File: config.mk
export PLATFORM = ihp-sg13g2
export DESIGN_NAME = if_fetch_unit
export DESIGN_NICKNAME = d
export VERILOG_FILES = /design/src/rtl/if_fetch_unit.sv
export SDC_FILE = /design/constraint.sdc
export NUM_CORES = 1
export LEC_CHECK = 0
export BUFFER_PORTS_ARGS = -buffer_cell sg13g2_buf_2
export CAP_MARGIN = 10
export CORE_MARGIN = 20
export CORE_UTILIZATION = 55
export DETAILED_ROUTE_END_ITERATION = 12
export PLACE_DENSITY = 0.87
export SLEW_MARGIN = 40
export SYNTH_ARGS = -nofsm -noshare
export SYNTH_HDL_FRONTEND = slang
export SYNTH_SLANG_ARGS = --single-unit
File: constraint.sdc
create_clock -name clk -period 1.5 [get_ports clk]
set_clock_uncertainty 0.2 [all_clocks]
set_input_delay 0.3 -clock clk [delete_from_list [all_inputs] [get_ports clk]]
set_output_delay 0.3 -clock clk [all_outputs]
set_load 0.005 [all_outputs]
File: src/rtl/if_fetch_unit.sv
// Instruction-fetch stage: PC generation, single-outstanding imem requests,
// output + skid buffering against stalls, redirect/flush. Optional counters: IF_FETCH_PERF_EN.
module if_fetch_unit #(
   parameter int unsigned            DATA_WIDTH = 32,
   parameter logic [DATA_WIDTH-1:0]  RESET_PC   = '0,
   parameter int unsigned            PC_STEP    = 4
) (
   input  logic                  clk,
   input  logic                  rst,
   input  logic                  is_stop,
   input  logic                  br_taken,
   input  logic [DATA_WIDTH-1:0] br_target,
   output logic                  imem_req,
   output logic [DATA_WIDTH-1:0] imem_addr,
   input  logic                  imem_valid,
   input  logic [DATA_WIDTH-1:0] imem_rdata,
   output logic                  o_valid,
   output logic [DATA_WIDTH-1:0] o_code,
   output logic [DATA_WIDTH-1:0] o_pc
`ifdef IF_FETCH_PERF_EN
   ,
   output logic [31:0]           perf_stall_cnt,
   output logic [31:0]           perf_kill_cnt
`endif
);

   typedef enum logic [1:0] {REQ, WAIT, FULL} state_t;

   state_t                state_q, state_d;
   logic                  kill_q, kill_d;
   logic [DATA_WIDTH-1:0] pc_q, req_pc;
   logic                  sk_valid;
   logic [DATA_WIDTH-1:0] sk_code, sk_pc;

   logic consume, issue, load_rsp, load_sk, sk_move, drop;

   assign consume   = o_valid & ~is_stop;
   assign imem_addr = pc_q;
   // rst is folded in so nothing is requested while reset is held.
   assign issue     = rst & (state_q == REQ) & ~br_taken;
   assign imem_req  = issue;

   always_ff @(posedge clk or negedge rst) begin
      if (!rst) begin
         state_q <= REQ;
         kill_q  <= 1'b0;
      end else begin
         state_q <= state_d;
         kill_q  <= kill_d;
      end
   end

   always_comb begin
      state_d  = state_q;
      kill_d   = kill_q;
      load_rsp = 1'b0;
      load_sk  = 1'b0;
      sk_move  = 1'b0;
      drop     = 1'b0;
      if (br_taken) begin
         state_d = REQ;
         if (state_q == WAIT) begin
            if (imem_valid) begin
               drop   = 1'b1;
               kill_d = 1'b0;
            end else begin
               // response still in flight: remember to discard it
               kill_d  = 1'b1;
               state_d = WAIT;
            end
         end
      end else begin
         case (state_q)
            REQ:  state_d = WAIT;
            WAIT: begin
               if (imem_valid) begin
                  state_d = REQ;
                  if (kill_q) begin
                     drop   = 1'b1;
                     kill_d = 1'b0;
                  end else if (!o_valid || consume) begin
                     load_rsp = 1'b1;
                  end else begin
                     load_sk = 1'b1;
                     state_d = FULL;
                  end
               end
            end
            FULL: begin
               if (consume) begin
                  sk_move = 1'b1;
                  state_d = REQ;
               end
            end
            default: state_d = REQ;
         endcase
      end
   end

   always_ff @(posedge clk or negedge rst) begin
      if (!rst) begin
         pc_q   <= RESET_PC;
         req_pc <= '0;
      end else if (br_taken) begin
         pc_q <= br_target;
      end else if (issue) begin
         req_pc <= pc_q;
         pc_q   <= pc_q + DATA_WIDTH'(PC_STEP);
      end
   end

   // Output buffer: a word not replaced on consume leaves a NOP bubble.
   always_ff @(posedge clk or negedge rst) begin
      if (!rst) begin
         o_valid <= 1'b0;
         o_code  <= '0;
         o_pc    <= '0;
      end else if (br_taken) begin
         o_valid <= 1'b0;
         o_code  <= '0;
         o_pc    <= '0;
      end else if (load_rsp) begin
         o_valid <= 1'b1;
         o_code  <= imem_rdata;
         o_pc    <= req_pc;
      end else if (sk_move) begin
         o_valid <= 1'b1;
         o_code  <= sk_code;
         o_pc    <= sk_pc;
      end else if (consume) begin
         o_valid <= 1'b0;
         o_code  <= '0;
         o_pc    <= '0;
      end
   end

   always_ff @(posedge clk or negedge rst) begin
      if (!rst) begin
         sk_valid <= 1'b0;
         sk_code  <= '0;
         sk_pc    <= '0;
      end else if (br_taken) begin
         sk_valid <= 1'b0;
      end else if (load_sk) begin
         sk_valid <= 1'b1;
         sk_code  <= imem_rdata;
         sk_pc    <= req_pc;
      end else if (sk_move) begin
         sk_valid <= 1'b0;
      end
   end

`ifdef IF_FETCH_PERF_EN
   always_ff @(posedge clk or negedge rst) begin
      if (!rst) begin
         perf_stall_cnt <= '0;
         perf_kill_cnt  <= '0;
      end else begin
         if (o_valid && is_stop && perf_stall_cnt != 32'hFFFF_FFFF)
            perf_stall_cnt <= perf_stall_cnt + 32'd1;
         if (drop && perf_kill_cnt != 32'hFFFF_FFFF)
            perf_kill_cnt <= perf_kill_cnt + 32'd1;
      end
   end
`endif

endmodule
==> results of run 1 <==
flip-flops by register name (all words and copies together) (netlist names):
signal,count
o_valid,1
sk_pc,32
imem_addr,32
req_pc,32
state_q,2
o_pc,32
o_code,32
sk_code,32
kill_q,1
critical path, cell delays in order (launching register included):
cell and delay, ps:
dfrbpq_2 190, nor2_2 80, nand3b_1 170, inv_4 60, buf_8 80, buf_8 70
layout make-up:
cell class / instances / area, um^2
timing repair buffer: 398 / 4384
fill: 973 / 6305
multi-input combinational: 418 / 4922
clock inverter: 4 / 21.77
sequential: 196 / 9605
inverter: 74 / 408.2
clock buffer: 49 / 1504
power by group:
group	switching, W	total, W	internal [W]
Clock	0.00160	0.00477	0.00317
Sequential	0.000390	0.00864	0.00825
Combinational	0.000647	0.00148	0.000835
Total	0.00263	0.0149	0.0123
what timing repair did:
action                     in CTS  in global routing
hold endpoints to repair       96                  0
hold buffers                   65                  0
setup endpoints to repair       4                 90
setup buffers                   3                 11
resized for setup               5                  9
gates cloned                    0                  0
pin swaps                       2                  6
per-stage QoR:
step	power (W)	area (um^2)	setup TNS [ps]	std cells
floorplan	0.009245	15450	0	740
global placement	0.009910	18080	-7811	1007
detailed placement	0.01000	18080	-10340	1007
CTS	0.01487	20720	-9.341	1128
global route	0.01533	20850	-2062	1139
finish	0.01490	20850	-22.00	1139
placed cells by master (no fill, tap or decap), drive strengths merged, types with 4 or more instances in the layout:
cell	instances
nor2b	10
nand2	35
mux2	98
nand4	12
dfrbpq	196
nand2b	7
o21ai	98
dlygate4sd3	65
or3	5
nand3	19
inv	78
a22oi	72
buf	382
nor2	13
nor3	5
and3	4
and2	10
a21oi	7
xor2	6
and4	6
cells by family after synthesis:
| group | Yosys count | synth area share [%] |
|---|---|---|
| simple gates | 132 | 7.918 |
| buf+inv | 126 | 6.156 |
| flops | 196 | 62.17 |
| compound gates | 179 | 11.39 |
| xor+xnor | 9 | 0.8458 |
| mux | 98 | 11.52 |
worst max-delay path by stage:
stage                                      start                   endpoint  slack [ps]  cells past startpoint
final                     state_q[0]$_DFFE_PN0P_                   imem_req         -10                      5
after global routing      state_q[0]$_DFFE_PN0P_  imem_addr[23]$_DFFE_PN0P_        -100                      7
after CTS                 state_q[0]$_DFFE_PN0P_                   imem_req          -6                      5
after detailed placement                br_taken    sk_code[22]$_DFFE_PN0P_        -120                      7
after global placement                  br_taken    sk_code[23]$_DFFE_PN0P_        -100                      7
after floorplan                         br_taken      sk_pc[10]$_DFFE_PN0P_          30                      7
metal layers:
layer,up-vias,part of all wire [%]
Metal3,302,42
Metal1,3565,-
Metal2,3425,53
Metal4,2,5.0
Metal5,-,0.011
==> metrics.txt, run 1 <==
die footprint 43090 um^2; Startpoint Class flop; Metal3 WL 15.02 mm; Area contributors post-synth dfrbpq_1 (62%), mux2_1 (11%), o21ai_1 (5.8%); Yosys reg bits 196; failing checks max-fanout violations, negative setup slack; CTS Buffer Depth 3; wire per inst 31.61 um; pre-CTS setup slack -119.4 ps; min-delay src br_taken; clk sinks 196; Iteration-0 DRC Markers 486; r2r worst-path depth 8; NumNets Final 1206; Via density 6.404; DRC 0; synth unique cells 32; Final period util 100.9%; total gr overflow 0; Util after Layout 76.78%; worst-skew pair later-pin latency 370 ps; Area Growth Syn to Fin 34.94%; largest net degree at the start of global routing 17; Final WS setup -13.96 ps; Worst R2R End imem_addr[20]$_DFFE_PN0P_; Port Buffers 166; pwr dens 714.5 nW/um^2; GR Util Metal2 29.89%; CTS tree built; Num CTS Buffers 49; Metal2 Routed Length 19.17 mm; peak fanout along the critical path 4; Worst slew margin 90.02%; Critical Path AT 1010 ps; grt peak-use layer Metal2; CTS root buf buf_8; Synth Warn # 1; Syn Inst Count 740; Worst IR Drop VDD 9.204 mV; post-synth top area cell dfrbpq_1; Worst Tran Pin Value 250.3 ps; Slew Limit Fails 0; dpl hpwl 25.05 mm; via count 7294; count leader, synth dfrbpq_1; Syn Std Cell Area 15450 um^2; die height 207.6 um; unrepaired setup endpoints after global routing yes; RePlAce Congestion 0.5474; Hold Path End kill_q$_DFFE_PN0P_; post-synthesis sequential area ratio 62.17%; Peak Freq 660.5 MHz; Final setup violation count 2; Post-synth top cells dfrbpq_1 (196), o21ai_1 (98), mux2_1 (97); Metal4 WL post-DR 1.813 mm; GR Util All Layers 11.20%; critical path required time 1000 ps; WHS Path Cells 4; initial antenna violation count 0; final WL 36.01 mm; Metal3 Use GR 16.03%; Max-cap violations 0; Avg Inst Size Synth 20.88 um^2; grt Metal4 use 0.4998%; leakage 603.1 nW; Ant. Diodes 0; layout cell share with drive strength beyond 1 24.93%; TAP cells 0; post-synth net total 809; Final Hold Viols 0; area share of the leading cell type in the synthesized netlist 62.17%; CP endpoint kind output pin; Max H-tree Level 5; core area 27150 um^2; CP Class reg -> out; drt pass-1 iters 5; Period minus WS final 1514 ps; worst r2r src state_q[0]$_DFFE_PN0P_; Initial Util 56.90%; R2R Setup Slk 10 ps; clock input transition at the sequential cells of the worst setup and hold paths 30 ps; max-fanout violation count 1; status finished, violations left; post-route ant nets 0; Primary FF master, synth dfrbpq_1; min-delay worst type in -> reg; row cnt 43; first-pass GRT wire length 54.57 mm; Die W 207.6 um; vias in the first global route 7399; worst hold slack 26.92 ps; Top Ports 167
Power figures use the tool's default switching activity.
==> run 2: changes to the inputs <==
--- a/config.mk
+++ b/config.mk
@@ -8,9 +8,10 @@
 export BUFFER_PORTS_ARGS = -buffer_cell sg13g2_buf_2
 export CAP_MARGIN = 10
 export CORE_MARGIN = 20
-export CORE_UTILIZATION = 55
+export CORE_UTILIZATION = 57
+export CTS_BUF_LIST = sg13g2_buf_2 sg13g2_buf_4 sg13g2_buf_8
 export DETAILED_ROUTE_END_ITERATION = 12
-export PLACE_DENSITY = 0.87
+export PLACE_DENSITY = 0.9
 export SLEW_MARGIN = 40
 export SYNTH_ARGS = -nofsm -noshare
 export SYNTH_HDL_FRONTEND = slang
==> run 2 against run 1 <==
  * The flow finishes with violations (max-fanout violations)
  * Total power shrank 6.1%
  * Sequential share of layout area up 1.5 points
  * Wire length is 2.4% higher
  * Register-to-register slack hardly changed
  * Die area shrank 2.8%
==> metrics.txt, run 2 (synthesized netlist as in run 1, its figures left out) <==
CP dominant cell by count nand4_1; most frequent cells in the layout dfrbpq_1 (195), buf_2 (187), buf_1 (109); Area Growth Syn to Fin 30.60%; Ant. Diodes 0; post-route ant nets 0; layout cell share with drive strength beyond 1 25.33%; Initial Util 59.27%; Buf/Inv on CP 1; Peak Freq 670.8 MHz; final WL 36.86 mm; Period minus WS final 1491 ps; cell-by-cell trace of the critical path nand4_1 -> nor3_2 -> buf_2 -> and4_2 -> nand4_1 -> o21ai_1; Max H-tree Level 5; Final Total Pwr 0.01398 W; peak fanout along the critical path 2; clock input transition at the sequential cells of the worst setup and hold paths 30 ps; Final period util 99.39%; Worst slew margin 89.35%; leakage 562.6 nW; NumNets Final 1188; largest net degree at the start of global routing 17; Via density 6.472; Final Hold Viols 0; Startpoint Class flop; Util after Layout 77.41%; sequential share of power 61.8%; WHS Path Cells 3; Switch Pwr 0.002531 W; Final setup violation count 0; logic gate share of total power 10.4%; DRC 0; GR Util All Layers 11.53%; FF+latch area 9604 um^2; CP endpoint kind flop; Worst Tran Pin Value 267.0 ps; drt pass-1 iters 4; via count 7255; Num CTS Buffers 49; pwr dens 693.0 nW/um^2; Net Sw Frac 18.10%; critical path required time 1480 ps; Top Ports 167; RePlAce Congestion 0.5559; min-delay worst type in -> reg; CTS tree built; row cnt 42; failing checks max-fanout violations; vias in the first global route 7376; Port Buffers 166; Worst R2R End imem_addr[23]$_DFFE_PN0P_; first-pass GRT wire length 55.48 mm; CP Class reg -> reg; unrepaired setup endpoints after global routing yes; worst-skew pair later-pin latency 310 ps; Iteration-0 DRC Markers 463; Slew Limit Fails 0; CTS Buffer Depth 3; Die W 204.6 um; initial antenna violation count 0; commonest non-fill, non-tap cell in the layout dfrbpq_1; multi-input logic area 4930 um^2; crit-path leading delay family simple AND/OR/NAND/NOR gates; worst r2r src imem_addr[9]$_DFFE_PN0P_; Crit path largest cell delay 240 ps; Critical Path AT 1470 ps; clk sinks 196; die height 204.6 um; max-fanout violation count 1; internal power 0.01145 W; total gr overflow 0; wire per inst 32.88 um; Clk pwr share 27.8%; dpl hpwl 25.62 mm; core area 26060 um^2; Max-cap violations 0; TAP cells 0; status finished, violations left; FILL cells 916; R2R Setup Slk 9 ps; slowest CP cell nand4_1; Hold Path End state_q[1]$_DFFE_PN0P_; Worst IR Drop VDD 6.340 mV; CTS root buf buf_8; sum of negative setup slack 0 ps; die footprint 41870 um^2; r2r worst-path depth 6; min-delay src is_stop
[run 2: cell count changes in the layout (fill, tap and decap cells not counted), sizes merged]
cell	delta
buf	-2
dlygate4sd3	-16
[run 2: through the flow]
step                worst slack (ps)  std cells  cell area [um^2]  hold WS (ps)
global placement              -77.56       1001             17940         71.13
finish                         9.222       1121             20170         10.45
floorplan                      28.42        740             15450         61.70
CTS                           -5.328       1106             19960        0.4075
detailed placement            -143.4       1003             17950         86.67
global route                  -86.70       1121             20170       -0.3949
[run 2: metal layers]
metal,wire (um),track usage (%),vias up
Metal3,15590,17.22,267
Metal5,0,0,-
Metal1,-,-,3512
Metal2,19850,30.27,3476
Metal4,1423,0.1053,0
[run 2: what timing repair did]
| item | 4_1_cts | 5_1_grt |
|---|---|---|
| setup buffers | 2 | 14 |
| endpoints found under the hold margin | 53 | 1 |
| hold buffers | 48 | 1 |
| pin swaps | 2 | 13 |
| resized for setup | 6 | 14 |
| setup endpoints to repair | 5 | 56 |
[run 2: area by class of cell]
cell class / instances / area share (%)
clock inverter: 4 / 0.1079
sequential: 196 / 47.60
timing repair buffer: 380 / 20.06
inverter: 74 / 2.060
clock buffer: 49 / 5.729
multi-input combinational: 418 / 24.44
[run 2: power groups by stage]
stage	Combinational (W)	Clock (W)	Sequential, W
2_1_floorplan	0.000660	0	0.00859
3_3_place_gp	0.00126	0	0.00864
3_5_place_dp	0.00131	0	0.00868
4_1_cts	0.00141	0.00385	0.00863
5_1_grt	0.00158	0.00410	0.00871
6_report	0.00145	0.00389	0.00864
[run 2: how the worst max path moves through the flow]
stage | startpoint | endpoint | cells after the start
after floorplan | br_taken | sk_pc[10]$_DFFE_PN0P_ | 7
after global placement | br_taken | imem_addr[26]$_DFFE_PN0P_ | 7
after detailed placement | br_taken | imem_addr[26]$_DFFE_PN0P_ | 7
after CTS | state_q[0]$_DFFE_PN0P_ | imem_req | 6
after global routing | state_q[0]$_DFFE_PN0P_ | imem_req | 6
final | imem_addr[9]$_DFFE_PN0P_ | imem_addr[23]$_DFFE_PN0P_ | 6
[run 2: worst reg2reg max path, stage delays in order (launching register included)]
cell      delay [ps]
dfrbpq_1         180
nand4_1          240
nor3_2           150
buf_2            120
and4_2           190
nand4_1          150
o21ai_1          130
==> run 3: changes to the inputs <==
--- a/config.mk
+++ b/config.mk
@@ -5,13 +5,14 @@
 export SDC_FILE = /design/constraint.sdc
 export NUM_CORES = 1
 export LEC_CHECK = 0
+export ABC_AREA = 1
 export BUFFER_PORTS_ARGS = -buffer_cell sg13g2_buf_2
 export CAP_MARGIN = 10
 export CORE_MARGIN = 20
-export CORE_UTILIZATION = 57
+export CORE_UTILIZATION = 56
 export CTS_BUF_LIST = sg13g2_buf_2 sg13g2_buf_4 sg13g2_buf_8
 export DETAILED_ROUTE_END_ITERATION = 12
-export PLACE_DENSITY = 0.9
+export PLACE_DENSITY = 0.89
 export SLEW_MARGIN = 40
 export SYNTH_ARGS = -nofsm -noshare
 export SYNTH_HDL_FRONTEND = slang
==> run 3 against run 2 <==
  * The run ends with max-fanout violations, negative setup slack unresolved
  * Sequential cell count stayed put
  * Combinational power hardly changed
  * Count of clock-buffer cells in the layout is 1 higher
  * Global-route usage is 0.44 points lower
  * Total power is 1.6% lower
  * Synthesized area is 2.9% lower
==> metrics.txt, run 3 <==
status finished, violations left; failing checks max-fanout violations, negative setup slack; post-synth top area cell dfrbpq_1; Die W 203.7 um; DRC 0; Ant. Diodes 0; Startpoint Class flop; FILL cells 910; Port Buffers 166; die footprint 41490 um^2; multi-input logic area 4565 um^2; wire per inst 30.72 um; max-fanout violation count 1; Avg Inst Size Synth 19.51 um^2; largest net degree at the start of global routing 17; Post-Layout Cell Count 1192; unrepaired setup endpoints after global routing yes; TAP cells 0; drt pass-1 iters 5; slowest CP cell dfrbpq_2; Final Hold Viols 0; clock input transition at the sequential cells of the worst setup and hold paths 30 ps; CTS root buf buf_8; cell-by-cell trace of the critical path nand2_2 -> nor3_2 -> nand4_1 -> buf_2 -> nor3_2 -> nand4_1 -> nor3_2 -> nand4_1 -> buf_2 -> nor3_2 -> nand4_1 -> buf_2 -> nor3_2 -> buf_1 -> nand2_2 -> nor2b_2 -> nor2_2 -> o21ai_1; Worst slew margin 90.22%; dpl hpwl 24.73 mm; CTS Buffer Depth 3; CP Class reg -> reg; Peak Freq 401.8 MHz; Iteration-0 DRC Markers 525; Final setup violation count 20; area share of the leading cell type in the synthesized netlist 64.01%; count leader, synth dfrbpq_1; min-delay worst type in -> reg; post-synthesis sequential area ratio 64.01%; final WL 36.62 mm; Syn Inst Count 769; Primary FF master, synth dfrbpq_1; pwr dens 678.4 nW/um^2; RePlAce Congestion 0.5843; Via density 6.279; Final period util 165.9%; Max-cap violations 0; worst hold slack 21.68 ps; Final Total Pwr 0.01375 W; Cell Area, Placed 17740 um^2; initial antenna violation count 0; Top Ports 167; synth unique cells 20; Slew Limit Fails 0; clk sinks 196; peak fanout along the critical path 4; Period minus WS final 2489 ps; post-synth net total 838; worst-skew pair later-pin latency 310 ps; CP endpoint kind flop; Initial Util 57.91%; first-pass GRT wire length 53.58 mm; Yosys reg bits 196; Max H-tree Level 5; most frequent cells in the layout buf_2 (194), dfrbpq_1 (193), buf_1 (127); Area contributors post-synth dfrbpq_1 (64%), mux2_1 (7.5%), a22oi_1 (6.7%); commonest non-fill, non-tap cell in the layout buf_2; core area 25910 um^2; Crit path largest cell delay 190 ps; CP dominant cell by count nor3_2; Worst Tran Pin Value 245.2 ps; total gr overflow 0; NumNets Final 1258; Final WS setup -989.0 ps; layout cell share with drive strength beyond 1 26.51%; Cell Count Post-Placement 1055; leakage 547.3 nW; vias in the first global route 7519; CTS tree built; crit-path leading delay family simple AND/OR/NAND/NOR gates; via count 7485; Critical Path AT 2460 ps; cell area after layout 20270 um^2; Synth Warn # 1; Syn Std Cell Area 15000 um^2; Num CTS Buffers 49; Area Growth Syn to Fin 35.11%; die height 203.7 um; post-route ant nets 0; Buf/Inv on CP 4; GR Util All Layers 11.10%; row cnt 42; Worst IR Drop VDD 12.02 mV; Post-synth top cells dfrbpq_1 (196), inv_1 (105), o21ai_1 (96); FF+latch area 9607 um^2; critical path required time 1470 ps
run 3: cell families (layout without fill, tap and decap cells):
family                    Yosys count  count (layout)  synth area share (%)
muxes                              62              62                 7.500
AOI/OAI and AO/OA                 215             215                 14.12
buffers and inverters             148             571                 5.891
DFF                               196             196                 64.01
and+or+nand+nor                   139             139                 7.608
xor gates and xnor gates            9               9                0.8709
run 3: routing by layer:
layer   wire length, um  share of wire [%]  vias to the layer above  GRT usage (%)
Metal1                -                  -                     3656              -
Metal2            19080                 52                     3518          28.00
Metal3            15660                 43                      311          17.14
Metal4             1887                5.2                        0         0.4976
Metal5                0                  0                        -              0
run 3: repair_timing:
| item | 4_1_cts | 5_1_grt |
|---|---|---|
| setup endpoints to repair | 19 | 111 |
| setup buffers | 21 | 30 |
| pin swaps | 3 | 12 |
| hold buffers | 44 | 5 |
| resized for setup | 10 | 42 |
| hold endpoints to repair | 63 | 5 |
run 3: layout make-up:
cell class	count	area share (%)
clock inverters	4	0.1074
flip-flops and latches	196	47.40
multi-input cells	425	22.52
repair buffers	412	21.35
inverters	105	2.882
clock buffers	50	5.746
run 3: power by group:
part	internal, W	total, W	switching, W
Sequential	0.00808	0.00844	0.000354
Combinational	0.000727	0.00145	0.000724
Clock	0.00241	0.00386	0.00145
Total	0.0112	0.0138	0.00253
run 3: path summary, 6_finish.rpt:
| kind | start | to | slack [ps] | cells past startpoint |
|---|---|---|---|---|
| min in group asynchronous | rst | req_pc[16]$_DFFE_PN0P_ | 130 | 2 |
| max | imem_addr[3]$_DFFE_PN0P_ | imem_addr[30]$_DFFE_PN0P_ | -990 | 18 |
| max reg2reg | imem_addr[3]$_DFFE_PN0P_ | imem_addr[30]$_DFFE_PN0P_ | -990 | 18 |
| min | imem_rdata[25] | sk_code[25]$_DFFE_PN0P_ | 20 | 2 |
| max in group asynchronous | rst | sk_code[0]$_DFFE_PN0P_ | 380 | 5 |
| min reg2reg | sk_code[1]$_DFFE_PN0P_ | sk_code[1]$_DFFE_PN0P_ | 100 | 2 |
run 3: through the flow:
step	TNS (ps)	setup WS [ps]	util, %
3_5_place_dp	-9539	-786.5	68.47
2_1_floorplan	-11100	-1063	-
4_1_cts	-10360	-798.9	76.54
3_3_place_gp	-7168	-643.6	68.47
6_report	-10520	-989.0	78.24
5_1_grt	-12810	-1111	78.24
